<file path="src/rtl/fpu_issue_arbiter.sv">
// Round-robin front end sharing one FPU among NREQ requesters: one op in flight,
// one-hot opcode pulse, tagged response with valid/ready, watchdog for a hung FPU.
module fpu_issue_arbiter #(
  parameter int NREQ    = 2,
  parameter int TIMEOUT = 64
) (
  input  logic                  sys_clk,
  input  logic                  rst,
  input  logic [NREQ-1:0]       req_valid,
  output logic [NREQ-1:0]       req_ready,
  input  logic [NREQ-1:0][3:0]  req_op,
  input  logic [NREQ-1:0][31:0] req_x1,
  input  logic [NREQ-1:0][31:0] req_x2,
  output logic [NREQ-1:0]       resp_valid,
  input  logic [NREQ-1:0]       resp_ready,
  output logic [31:0]           resp_y,
  output logic                  resp_ovf,
  output logic                  resp_unf,
  output logic                  resp_err,
  output logic                  fpu_rstn,
  output logic [9:0]            fpu_opcode,
  output logic [31:0]           fpu_x1,
  output logic [31:0]           fpu_x2,
  input  logic [31:0]           fpu_y,
  input  logic                  fpu_ovf,
  input  logic                  fpu_unf,
  input  logic                  fpu_valid,
  output logic                  busy
);
  localparam int PW = $clog2(NREQ);
  localparam int CW = $clog2(TIMEOUT);
  localparam logic [CW-1:0] CNT_LAST = CW'(TIMEOUT - 1);

  typedef enum logic [1:0] {IDLE, ISSUE, WAIT, RESP} state_t;
  typedef struct packed { logic [3:0] op; logic [31:0] x1; logic [31:0] x2; } req_t;
  typedef struct packed { logic [31:0] y; logic ovf; logic unf; logic err; } resp_t;

  state_t        state, nxt;
  logic [PW-1:0] ptr, gnt_idx, scan_idx, cur_g;
  logic          gnt_found, accept, wd_fire, rst_d, op_active;
  logic [CW-1:0] cnt;
  req_t          cur, gnt_req;
  resp_t         rsp;

  // Scan from the highest offset down so the nearest requester at/after ptr wins.
  always_comb begin
    gnt_found = 1'b0;
    gnt_idx   = '0;
    scan_idx  = '0;
    for (int k = NREQ - 1; k >= 0; k--) begin
      scan_idx = PW'((int'(ptr) + k) % NREQ);
      if (req_valid[scan_idx]) begin
        gnt_found = 1'b1;
        gnt_idx   = scan_idx;
      end
    end
  end

  assign gnt_req = {req_op[gnt_idx], req_x1[gnt_idx], req_x2[gnt_idx]};
  assign accept  = (state == IDLE) && gnt_found;

  always_comb begin
    nxt     = state;
    wd_fire = 1'b0;
    case (state)
      IDLE:  if (gnt_found) nxt = (gnt_req.op > 4'd9) ? RESP : ISSUE;
      ISSUE: nxt = fpu_valid ? RESP : WAIT;
      WAIT: begin
        if (fpu_valid) nxt = RESP;
        else if (cnt == CNT_LAST) begin
          nxt     = RESP;
          wd_fire = 1'b1;
        end
      end
      RESP:  if (resp_ready[cur_g]) nxt = IDLE;
      default: nxt = IDLE;
    endcase
  end

  always_ff @(posedge sys_clk) begin
    rst_d <= rst;
    if (rst) begin
      state <= IDLE;
      ptr   <= '0;
      cnt   <= '0;
      cur   <= '0;
      cur_g <= '0;
      rsp   <= '0;
    end else begin
      state <= nxt;
      case (state)
        IDLE: if (gnt_found) begin
          cur   <= gnt_req;
          cur_g <= gnt_idx;
          ptr   <= (gnt_idx == PW'(NREQ - 1)) ? '0 : gnt_idx + PW'(1);
          if (gnt_req.op > 4'd9) rsp <= '{y: '0, ovf: 1'b0, unf: 1'b0, err: 1'b1};
        end
        ISSUE: if (fpu_valid) rsp <= '{y: fpu_y, ovf: fpu_ovf, unf: fpu_unf, err: 1'b0};
        WAIT: begin
          cnt <= cnt + CW'(1);
          if (fpu_valid)    rsp <= '{y: fpu_y, ovf: fpu_ovf, unf: fpu_unf, err: 1'b0};
          else if (wd_fire) rsp <= '{y: '0, ovf: 1'b0, unf: 1'b0, err: 1'b1};
        end
        RESP: if (resp_ready[cur_g]) cnt <= '0;
        default: ;
      endcase
    end
  end

  generate
    for (genvar i = 0; i < NREQ; i++) begin : g_req
      assign req_ready[i]  = accept && (gnt_idx == PW'(i));
      assign resp_valid[i] = (state == RESP) && (cur_g == PW'(i));
    end
  endgenerate

  // Operands are only presented while the FPU owns the op; illegal ops never reach it.
  assign op_active  = (state == ISSUE) || (state == WAIT);
  assign fpu_opcode = (state == ISSUE) ? (10'd1 << cur.op) : '0;
  assign fpu_x1     = op_active ? cur.x1 : '0;
  assign fpu_x2     = op_active ? cur.x2 : '0;
  assign fpu_rstn   = ~(rst | rst_d | wd_fire);
  assign resp_y     = rsp.y;
  assign resp_ovf   = rsp.ovf;
  assign resp_unf   = rsp.unf;
  assign resp_err   = rsp.err;
  assign busy       = (state != IDLE);
endmodule

</file>
<file path="config.mk">
export PLATFORM = ihp-sg13g2
export DESIGN_NAME = fpu_issue_arbiter
export DESIGN_NICKNAME = d
export VERILOG_FILES = /design/src/rtl/fpu_issue_arbiter.sv
export SDC_FILE = /design/constraint.sdc
export NUM_CORES = 1
export LEC_CHECK = 0
export BUFFER_PORTS_ARGS = -buffer_cell sg13g2_buf_4
export CELL_PAD_IN_SITES_DETAIL_PLACEMENT = 2
export CELL_PAD_IN_SITES_GLOBAL_PLACEMENT = 2
export CORE_ASPECT_RATIO = 1.4
export CORE_MARGIN = 20
export CORE_UTILIZATION = 31
export DETAILED_ROUTE_END_ITERATION = 8
export GPL_ROUTABILITY_DRIVEN = 1
export HOLD_SLACK_MARGIN = 0.1
export PLACE_DENSITY = 0.88
export SETUP_SLACK_MARGIN = 0.4
export SLEW_MARGIN = 5
export SYNTH_ARGS = -nofsm -noshare
export SYNTH_HDL_FRONTEND = slang
export SYNTH_SLANG_ARGS = --single-unit
</file>
<file path="constraint.sdc">
create_clock -name sys_clk -period 1.6 [get_ports sys_clk]
set_input_delay 0.08 -clock sys_clk [delete_from_list [all_inputs] [get_ports sys_clk]]
set_output_delay 0.08 -clock sys_clk [all_outputs]
set_load 0.01 [all_outputs]
</file>
==> summary.txt, run 1 <==
Clock tree
  • Cts bufs inserted: 49
  • Later-pin clock latency in the skew report: 380 ps
  • TritonCTS clock tree: built
  • CTS H-tree lvls: 5
  • # clock sinks: 114
  • Clock buffer depth: 3
  • Clk root buf: buf_8
  • Clock transition at the registers of the reported paths: 30 ps

STA
  • Clk_skew: 13.0 ps
  • Final worst path period share: 93.3%
  • Worst Max-Slew Pin Slew: 298 ps
  • Max-fanout violation count: 1
  • Setup tns final: 0 ps
  • Final Hold Fails: 0
  • Rel. slew slack: 88.1%
  • Fin. max-slew vios: 0
  • Finish-stage setup viols: 0
  • Tmin final: 1490 ps
  • Fmax: 670 MHz
  • RSZ-0062 raised after global routing: yes

Logic synthesis
  • Synth cell types: 28
  • Top_reg_cell synth: dfrbpq_1
  • Yosys Warn Count: 1
  • Cell count after synthesis: 708
  • Seq/Total Area, Yosys: 47.4%
  • #FFs+latches synth: 114
  • Syn_area_per_cell: 16.6 um^2
  • Synthesized cell area: 11800 um^2

Placement
  • Dpl cell area: 16900 um^2
  • Post-DP HPWL: 29.8 mm
  • Gpl congestion: 0.581
  • Port Buffers: 291

GRT
  • Initial antenna violation count: 1
  • Largest net degree at the start of global routing: 17
  • Vias in the first global route: 8690
  • GRT Total Usage: 13.2%
  • Global-route wire length before repair: 79.0 mm
  • Grt ovf: 0

Route
  • First-pass DRT Iterations: 4
  • DRT antenna net count: 0
  • Total Wirelength: 66.9 mm
  • Metal2 WL: 37.4 mm
  • Wire length on Metal4: 4.19 mm
  • Drt wl/cell: 46.7 um
  • Vias: 8664
  • # DRC: 0
  • Uppermost layer routed: Metal5
  • Initial drt markers: 606
  • Vias per cell: 6.04
  • Metal3 wire len: 25.3 mm

Final layout
  • Fraction of layout cells with a size suffix above 1: 39.6%
  • Layout fillers: 1991
  • Nets: 1599
  • Leading cell type in the layout, fill and taps excluded: buf_4
  • Most frequent cells in the layout: buf_4, dlygate4sd3_1, tiehi, dfrbpq_1, nor2_1
  • Fin util: 63.8%
  • Multi-input gate area: 6200 um^2
  • Seq. cell area: 5600 um^2
  • Area Overhead vs Synth: 101%
  • Post-route design area: 23700 um^2

Min path
  • Hold WC Path Type: in -> reg

Power
  • P_leak: 1120 nW
  • Power Dens Cells: 517 nW/um^2
  • Power Total: 12.3 mW
  • Peak supply drop: 12200 uV

Setup path
  • Startpoint type of the worst setup path: flop
  • Crit path required time: 1850 ps
  • Type of destination of the critical path: flop
  • Critical path type: reg -> reg
  • Crit-path max FO: 8
  • Cell Chain, Critical Path: o21ai_1 -> buf_2 -> mux2_1 -> o21ai_1 -> buf_8 -> buf_1 -> buf_1 -> mux2_1
  • Max stage delay on crit path: 190 ps
  • Slowest cell on crit path: mux2_1
  • Crit path DAT: 1750 ps

Floorplanning
  • Core ar.: 37200 um^2
  • Die area: 55400 um^2
  • Initial Util: 31.7%
  • I/O pins: 292
  • Die X: 205 um
  • Tap cells: 0
  • Die H: 271 um
  • Num rows: 60

Outcome
  • Failing checks: fanout limit
  • Run status: finished, violations left

Job
  • MaxCap Viol Count: 0
[power by group]
group | internal [mW] | switching (mW)
sequential | 4.29 | 0.203
clock | 2.99 | 1.47
combinational | 1.83 | 1.49
[layout make-up]
| cell class | instances | share of cell area, % |
|---|---|---|
| clock buffers | 49 | 6.34 |
| clock inverters | 14 | 0.321 |
| tie cells | 114 | 3.48 |
| repair buffers | 608 | 39.9 |
| inverters | 7 | 0.229 |
| flip-flops and latches | 114 | 23.6 |
| multi-input cells | 528 | 26.1 |
| diodes | 1 | 0.0229 |
[cells in the mapped netlist (4+ instances only)]
cell type | count | area [um^2]
a21oi_1 | 9 | 81.6
and2_1 | 101 | 916
buf_1 | 32 | 232
buf_2 | 18 | 163
buf_8 | 5 | 118
dfrbpq_1 | 114 | 5580
inv_1 | 7 | 38.1
mux2_1 | 105 | 1910
nand2_1 | 5 | 36.3
nand2b_1 | 8 | 72.6
nand3b_1 | 4 | 50.8
nor2_1 | 155 | 1120
nor2b_1 | 39 | 354
nor3_1 | 80 | 726
o21ai_1 | 7 | 63.5
[stage by stage]
step                hold slack [ps]  worst slack, ps  cells
detailed placement              306              142   1140
global placement                298              159   1140
CTS                             101              210   1412
floorplan                       112              462    821
finish                          146              107   1435
global route                    143             23.6   1435
[critical path, delay by kind of cell (launching register included)]
kind	cells	cell delay, ps
compound gates	2	360
buf+inv	4	470
flops	1	180
mux	2	360
[path summary, 6_finish.rpt]
path,start,endpoint,slack [ps],depth (start not counted)
setup reg to reg,ptr,resp_y[13],110,8
hold / removal,req_valid[1],state[0],150,4
setup / recovery,ptr,resp_y[13],110,8
hold reg to reg,cur[19],cur[19],350,2
[layer usage]
layer / global-route usage (%) / up-vias
Metal4: 1.00 / 4
Metal1: - / 3752
Metal3: 17.4 / 390
Metal5: 0 / -
Metal2: 36.8 / 4518
[kinds of logic (layout without fill, tap and decap cells)]
kind of cell	count (synthesis)	after routing	synth area share [%]
multiplexers	105	105	16.2
AND/OR/NAND/NOR	403	403	28.9
buffers and inverters	65	678	5.83
flip-flops	114	114	47.4
other	1	115	0.0616
AO/OA/AOI/OAI	20	20	1.66
[state kept, by name, summed over array words and instances, names as in the netlist]
name / count
cnt: 6
cur: 68
cur_g: 1
ptr: 1
resp_err: 1
resp_ovf: 1
resp_unf: 1
resp_y: 32
rst_d: 1
state: 2
[what timing repair did]
action                     in CTS  in global routing
pin swaps                      20                 63
gates resized for setup       102                226
setup endpoints to repair     178                189
hold buffers                  175                  0
hold endpoints to repair      106                  0
setup buffers                  34                 22
(Power assumes the default switching activity.)
==> run 2, diff against run 1 <==
--- a/config.mk
+++ b/config.mk
@@ -6,15 +6,13 @@
 export NUM_CORES = 1
 export LEC_CHECK = 0
 export BUFFER_PORTS_ARGS = -buffer_cell sg13g2_buf_4
-export CELL_PAD_IN_SITES_DETAIL_PLACEMENT = 2
-export CELL_PAD_IN_SITES_GLOBAL_PLACEMENT = 2
 export CORE_ASPECT_RATIO = 1.4
 export CORE_MARGIN = 20
-export CORE_UTILIZATION = 31
+export CORE_UTILIZATION = 51
 export DETAILED_ROUTE_END_ITERATION = 8
 export GPL_ROUTABILITY_DRIVEN = 1
 export HOLD_SLACK_MARGIN = 0.1
-export PLACE_DENSITY = 0.88
+export PLACE_DENSITY = 0.89
 export SETUP_SLACK_MARGIN = 0.4
 export SLEW_MARGIN = 5
 export SYNTH_ARGS = -nofsm -noshare
==> constraint.sdc (replaced) <==
create_clock -name sys_clk -period 1.7 [get_ports sys_clk]
set_input_delay 0.085 -clock sys_clk [delete_from_list [all_inputs] [get_ports sys_clk]]
set_output_delay 0.085 -clock sys_clk [all_outputs]
set_load 0.01 [all_outputs]
==> run 2 against run 1 <==
Against the previous run: the run now fails in 5_1_grt; synthesized area stayed put; synthesized cell count unchanged.
==> summary.txt, run 2 <==
Placement
  • Port Buffers: 291
  • Post-DP HPWL: 25.6 mm
  • Placed Cells: 1137
  • Gpl congestion: 0.623
  • DP Worst Slack: 62.1 ps

Logic synthesis
  • Synth cell types: 28
  • Yosys Warn Count: 1
  • Top cells by count, synth: nor2_1, dfrbpq_1, mux2_1
  • Top_reg_cell synth: dfrbpq_1
  • Synth top area cells: dfrbpq_1, mux2_1, nor2_1
  • Cell count after synthesis: 708
  • #FFs+latches synth: 114
  • Synth area leader: dfrbpq_1
  • Top-area cell type share of the netlist area: 47.4%
  • Syn_area_per_cell: 16.6 um^2
  • Seq/Total Area, Yosys: 47.4%
  • Most frequent cell after synthesis: nor2_1
  • Synthesized cell area: 11800 um^2

Outcome
  • Halt Stage: 5_1_grt
  • Tool error: [ERROR DPL-0038] Utilization greater than 100%, impossible to legalize
  • Run status: stopped before the end

STA
  • GRT worst endpoint: fpu_x1[21]
  • WEP type: top-level output

Clock tree
  • # clock sinks: 114
  • Cts bufs inserted: 49
  • CTS H-tree lvls: 5
  • Clk root buf: buf_8
  • Clock buffer depth: 3

Floorplanning
  • I/O pins: 292
  • Die X: 168 um
  • Die H: 220 um
  • Initial Util: 52.9%
  • Num rows: 46

GRT
  • Largest net degree at the start of global routing: 17
run 2: cell families after synthesis:
family / after synthesis / share of synthesized area, %
AOI/OAI and AO/OA: 20 / 1.66
buffers and inverters: 65 / 5.83
DFF: 114 / 47.4
muxes: 105 / 16.2
other: 1 / 0.0616
and+or+nand+nor: 403 / 28.9
run 2: repair_timing:
item | in CTS
hold buffers | 172
pin swaps | 6
setup endpoints to repair | 172
setup buffers | 14
cloned | 0
hold endpoints to repair | 104
gates resized for setup | 58
run 2: per-stage QoR:
step                cell area (um^2)  hold WS [ps]
floorplan                      12600           117
global placement               16900           298
detailed placement             16900           302
CTS                            21600           107
==> run 3, diff against run 2 <==
--- a/config.mk
+++ b/config.mk
@@ -6,14 +6,11 @@
 export NUM_CORES = 1
 export LEC_CHECK = 0
 export BUFFER_PORTS_ARGS = -buffer_cell sg13g2_buf_4
-export CORE_ASPECT_RATIO = 1.4
 export CORE_MARGIN = 20
-export CORE_UTILIZATION = 51
+export CORE_UTILIZATION = 40
 export DETAILED_ROUTE_END_ITERATION = 8
 export GPL_ROUTABILITY_DRIVEN = 1
-export HOLD_SLACK_MARGIN = 0.1
-export PLACE_DENSITY = 0.89
-export SETUP_SLACK_MARGIN = 0.4
+export PLACE_DENSITY_LB_ADDON = 0.15
 export SLEW_MARGIN = 5
 export SYNTH_ARGS = -nofsm -noshare
 export SYNTH_HDL_FRONTEND = slang
==> run 3 against run 2 <==
Against the previous run: the flow now finishes, with violations (fanout limit).
==> summary.txt, run 3 (synthesis gave the netlist of run 1 again) <==
Job
  • MaxCap Viol Count: 0

Setup path
  • Type of destination of the critical path: output port
  • Crit-path max FO: 8
  • Crit path required time: 1620 ps
  • Critical path type: reg -> out
  • Slowest cell on crit path: dfrbpq_1
  • Max stage delay on crit path: 210 ps
  • Crit path buf inv count: 4
  • CP dominant cell by count: buf_2
  • CP top delay family: buffers and inverters
  • Startpoint type of the worst setup path: flop
  • Cell Chain, Critical Path: nor2b_2 -> nand2b_2 -> buf_2 -> buf_2 -> buf_2 -> and2_1 -> buf_4
  • Crit path DAT: 1500 ps

Placement
  • Gpl congestion: 0.592
  • DP Worst Slack: 214 ps
  • Placed Cells: 1139
  • Post-DP HPWL: 25.3 mm
  • Port Buffers: 291

Floorplanning
  • Tap cells: 0
  • Core ar.: 28500 um^2
  • I/O pins: 292
  • Num rows: 44
  • Die H: 212 um
  • Die area: 44800 um^2
  • Die X: 212 um
  • Initial Util: 41.4%

Final layout
  • Most frequent cells in the layout: buf_4, nor2_1, tiehi, dfrbpq_1, mux2_1
  • Area Overhead vs Synth: 67.1%
  • Post-Layout Cell Count: 1277
  • Seq. cell area: 5590 um^2
  • Multi-input gate area: 5510 um^2
  • Reg with most FFs: cur
  • Leading cell type in the layout, fill and taps excluded: buf_4
  • Largest register FFs: 68
  • # diodes: 0
  • Fraction of layout cells with a size suffix above 1: 28.7%
  • Nets: 1442
  • Layout fillers: 1348

Clock tree
  • TritonCTS clock tree: built
  • Cts bufs inserted: 49
  • Clk root buf: buf_8
  • Later-pin clock latency in the skew report: 370 ps
  • Clock buffer depth: 3
  • Clock transition at the registers of the reported paths: 20 ps
  • # clock sinks: 114
  • CTS H-tree lvls: 5

Outcome
  • Run status: finished, violations left
  • Failing checks: fanout limit

Route
  • Wire length on Metal4: 388 um
  • Vias: 6222
  • Initial drt markers: 241
  • Drt wl/cell: 25.0 um
  • Metal3 wire len: 13.6 mm
  • First-pass DRT Iterations: 5
  • DRT antenna net count: 0
  • # DRC: 0
  • Metal2 WL: 18.0 mm
  • Vias per cell: 4.87
  • Total Wirelength: 31.9 mm

Power
  • Peak supply drop: 5640 uV
  • P_leak: 743 nW
  • Power Total: 9.92 mW
  • Power Dens Cells: 504 nW/um^2

STA
  • Setup tns final: 0 ps
  • Final Hold Fails: 0
  • Final Worst Setup Slack: 117 ps
  • Max-fanout violation count: 1
  • Final worst path period share: 93.1%
  • Clk_skew: 5.30 ps
  • RSZ-0062 raised after global routing: no
  • Fin. max-slew vios: 0
  • Finish-stage setup viols: 0
  • Fmax: 632 MHz
  • Worst Max-Slew Pin Slew: 334 ps
  • Tmin final: 1580 ps
  • Rel. slew slack: 86.7%

GRT
  • Global-route wire length before repair: 48.5 mm
  • GRT Total Usage: 9.56%
  • Vias in the first global route: 6886
  • Initial antenna violation count: 0
  • Largest net degree at the start of global routing: 17
  • Grt ovf: 0

Min path
  • Hold WC Path Type: in -> reg
run 3: final cells by class:
cell class	count	area share, %
flip-flops and latches	114	28.4
multi-input cells	528	28.0
clock buffers	49	7.64
clock inverters	14	0.387
repair buffers	451	31.2
tie cells	114	4.20
inverters	7	0.193
run 3: metal layers:
metal,GRT usage (%),vias up,part of all wire [%]
Metal3,14.6,61,42
Metal5,0,-,0
Metal2,24.8,2724,56
Metal1,-,3437,-
Metal4,0,0,1.2
run 3: final timing paths:
path	from	to	slack [ps]	depth (start not counted)
worst max register to register	ptr	cur[61]	140	8
worst max-delay path	state[0]	fpu_x1[31]	120	7
worst min-delay path	req_op[7]	cur[67]	10	4
worst min register to register	cur[52]	cur[52]	310	2
run 3: power by group:
group	switching (mW)	internal, mW
Combinational	0.787	1.08
Sequential	0.108	4.04
Clock	1.09	2.81
run 3: worst reg2reg max path: cells and delay by family, from the launching register on:
family          cells  stage delay (ps)
compound gates      1               80
buf+inv             4              880
flops               1              180
mux                 1              210
simple gates        2               80
run 3: what timing repair did:
item | in CTS | in global routing
hold endpoints to repair | 52 | 0
setup endpoints to repair | 19 | 31
gates resized for setup | 2 | 7
setup buffers | 1 | 4
pin swaps | 0 | 1
gates cloned | 0 | 0
hold buffers | 70 | 0
run 3: per-stage QoR:
step | cell area (um^2) | hold slack, ps | utilization, %
after floorplan | 12600 | 117 | -
after global placement | 16900 | 298 | 59.3
after detailed placement | 16900 | 302 | 59.3
after CTS | 19600 | 0.127 | 68.9
after global routing | 19700 | 2.52 | 69.1
final | 19700 | 14.5 | 69.1
==> run 4, diff against run 3 <==
--- a/config.mk
+++ b/config.mk
@@ -8,9 +8,11 @@
 export BUFFER_PORTS_ARGS = -buffer_cell sg13g2_buf_4
 export CORE_MARGIN = 20
 export CORE_UTILIZATION = 40
+export CTS_BUF_LIST = sg13g2_buf_4
 export DETAILED_ROUTE_END_ITERATION = 8
 export GPL_ROUTABILITY_DRIVEN = 1
 export PLACE_DENSITY_LB_ADDON = 0.15
+export SKIP_LAST_GASP = 1
 export SLEW_MARGIN = 5
 export SYNTH_ARGS = -nofsm -noshare
 export SYNTH_HDL_FRONTEND = slang
==> run 4 against run 3 <==
Against the previous run: the run still ends with fanout limit unresolved; power fell by 19%; fmax fell by 1.1%; combinational power rose by 9.6%; clock skew rose by 6.2 ps; first-iteration DRC count rose by 17%; clock power fell by 53%; global-route usage rose by 0.60 points; critical path depth rose by 1; critical path type is now reg -> reg; critical endpoint is now cur[35]; largest power group unchanged; highest routed layer unchanged.
==> summary.txt, run 4 (synthesis gave the netlist of run 1 again) <==
Floorplanning
  • Initial Util: 41.4%
  • Die area: 44800 um^2
  • Tap cells: 0
  • Die H: 212 um
  • Num rows: 44
  • I/O pins: 292
  • Die X: 212 um
  • Core ar.: 28500 um^2

STA
  • Final worst path period share: 94.2%
  • Rel. slew slack: 85.7%
  • Fmax: 625 MHz
  • Worst hold slack: 17.8 ps
  • Tmin final: 1600 ps
  • Clk_skew: 11.5 ps
  • RSZ-0062 raised after global routing: yes
  • Finish-stage setup viols: 0
  • Worst Max-Slew Pin Slew: 357 ps
  • Max-fanout violation count: 1
  • Final Hold Fails: 0
  • Fin. max-slew vios: 0
  • Final Worst Setup Slack: 98.7 ps

GRT
  • Grt ovf: 0
  • GRT Total Usage: 10.2%
  • Largest net degree at the start of global routing: 17
  • Initial antenna violation count: 0
  • Vias in the first global route: 7268
  • Global-route wire length before repair: 51.6 mm

Clock tree
  • TritonCTS clock tree: built
  • CTS H-tree lvls: 5
  • Later-pin clock latency in the skew report: 390 ps
  • Clock buffer depth: 3
  • # clock sinks: 114
  • Clk root buf: buf_4
  • Clock transition at the registers of the reported paths: 40 ps
  • Cts bufs inserted: 49

Placement
  • DP Worst Slack: 214 ps
  • Post-DP HPWL: 25.3 mm
  • Gpl congestion: 0.592
  • Port Buffers: 291

Route
  • Drt wl/cell: 25.6 um
  • Vias: 6744
  • Vias per cell: 4.94
  • Metal3 wire len: 14.3 mm
  • Total Wirelength: 34.9 mm
  • Metal2 WL: 19.4 mm
  • Initial drt markers: 281
  • # DRC: 0
  • First-pass DRT Iterations: 4
  • Wire length on Metal4: 1.16 mm
  • DRT antenna net count: 0

Power
  • Sw Ratio: 21.3%
  • P_leak: 717 nW
  • Power Dens Cells: 395 nW/um^2
  • Comb pwr share: 25.5%
  • Sw power: 1.71 mW
  • Reg power frac: 51.5%
  • Peak supply drop: 10200 uV
  • Pint: 6.31 mW
  • Clock share of power: 23.0%

Final layout
  • Reg with most FFs: cur
  • Largest register FFs: 68
  • Fraction of layout cells with a size suffix above 1: 26.7%
  • Nets: 1531
  • Area Overhead vs Synth: 72.6%
  • # diodes: 0
  • Most frequent cells in the layout: buf_4, dlygate4sd3_1, nor2_1, tiehi, dfrbpq_1
  • Leading cell type in the layout, fill and taps excluded: buf_4

Min path
  • Hold WC Path Type: in -> reg

Setup path
  • Crit path required time: 1960 ps
  • Type of destination of the critical path: flop
  • Slowest cell on crit path: dlygate4sd3_1
  • Max stage delay on crit path: 380 ps
  • Crit path DAT: 1860 ps
  • Crit-path max FO: 8
  • Cell Chain, Critical Path: o21ai_1 -> buf_2 -> buf_2 -> buf_1 -> mux2_1 -> dlygate4sd3_1 -> nor2_1 -> nor3_1
  • Startpoint type of the worst setup path: flop
  • Critical path type: reg -> reg
  • CP dominant cell by count: buf_2

Job
  • MaxCap Viol Count: 0

Outcome
  • Run status: finished, violations left
  • Failing checks: fanout limit
run 4: what timing repair did:
action,4_1_cts,5_1_grt
pin swaps,0,1
endpoints found under the hold margin,84,13
resized for setup,4,5
cloned,0,0
setup buffers,1,6
hold buffers,133,24
endpoints found under the setup margin,23,27
run 4: power by group through the flow:
stage               Combinational (mW)  Clock (mW)  Sequential, mW
global route                      2.22        2.03            4.16
detailed placement                1.75           0            4.17
finish                            2.05        1.85            4.14
floorplan                         1.04           0            4.14
CTS                               1.98        1.88            4.14
global placement                  1.74           0            4.17
run 4: metrics by stage:
stage / cells / power (mW) / TNS (ps) / instance area [um^2] / util (%)
finish: 1366 / 8.03 / 0 / 20300 / 71.4
floorplan: 821 / 5.18 / 0 / 12600 / -
global route: 1366 / 8.41 / -40.9 / 20300 / 71.4
global placement: 1139 / 5.90 / 0 / 16900 / 59.3
CTS: 1336 / 7.99 / 0 / 19900 / 69.8
detailed placement: 1139 / 5.92 / 0 / 16900 / 59.3
run 4: layer usage:
metal	GRT usage, %	vias up	part of all wire, %
Metal1	-	3609	-
Metal2	26.7	2998	56
Metal3	15.1	137	41
Metal4	0.188	0	3.3
Metal5	0	-	0
run 4: final cells by class:
cell class	instances	area, um^2
clock buffers	49	711
inverters	7	38.1
repair buffers	540	7590
multi-input cells	528	5510
fillers	1260	8160
clock inverters	14	76.2
flip-flops and latches	114	5590
tie cells	114	827
run 4: worst paths after layout:
| kind | start | endpoint | slack (ps) | depth (start not counted) |
|---|---|---|---|---|
| worst min register to register | cur[52] | cur[52] | 310 | 2 |
| worst max register to register | ptr | cur[35] | 100 | 8 |
| worst max-delay path | ptr | cur[35] | 100 | 8 |
| worst min-delay path | req_x2[33] | cur[1] | 20 | 4 |
run 4: critical path, delay by kind of cell, from the launching register on:
family	cells	cell delay, ps
compound gates	1	80
buf+inv	4	870
flops	1	180
mux	1	210
simple gates	2	130
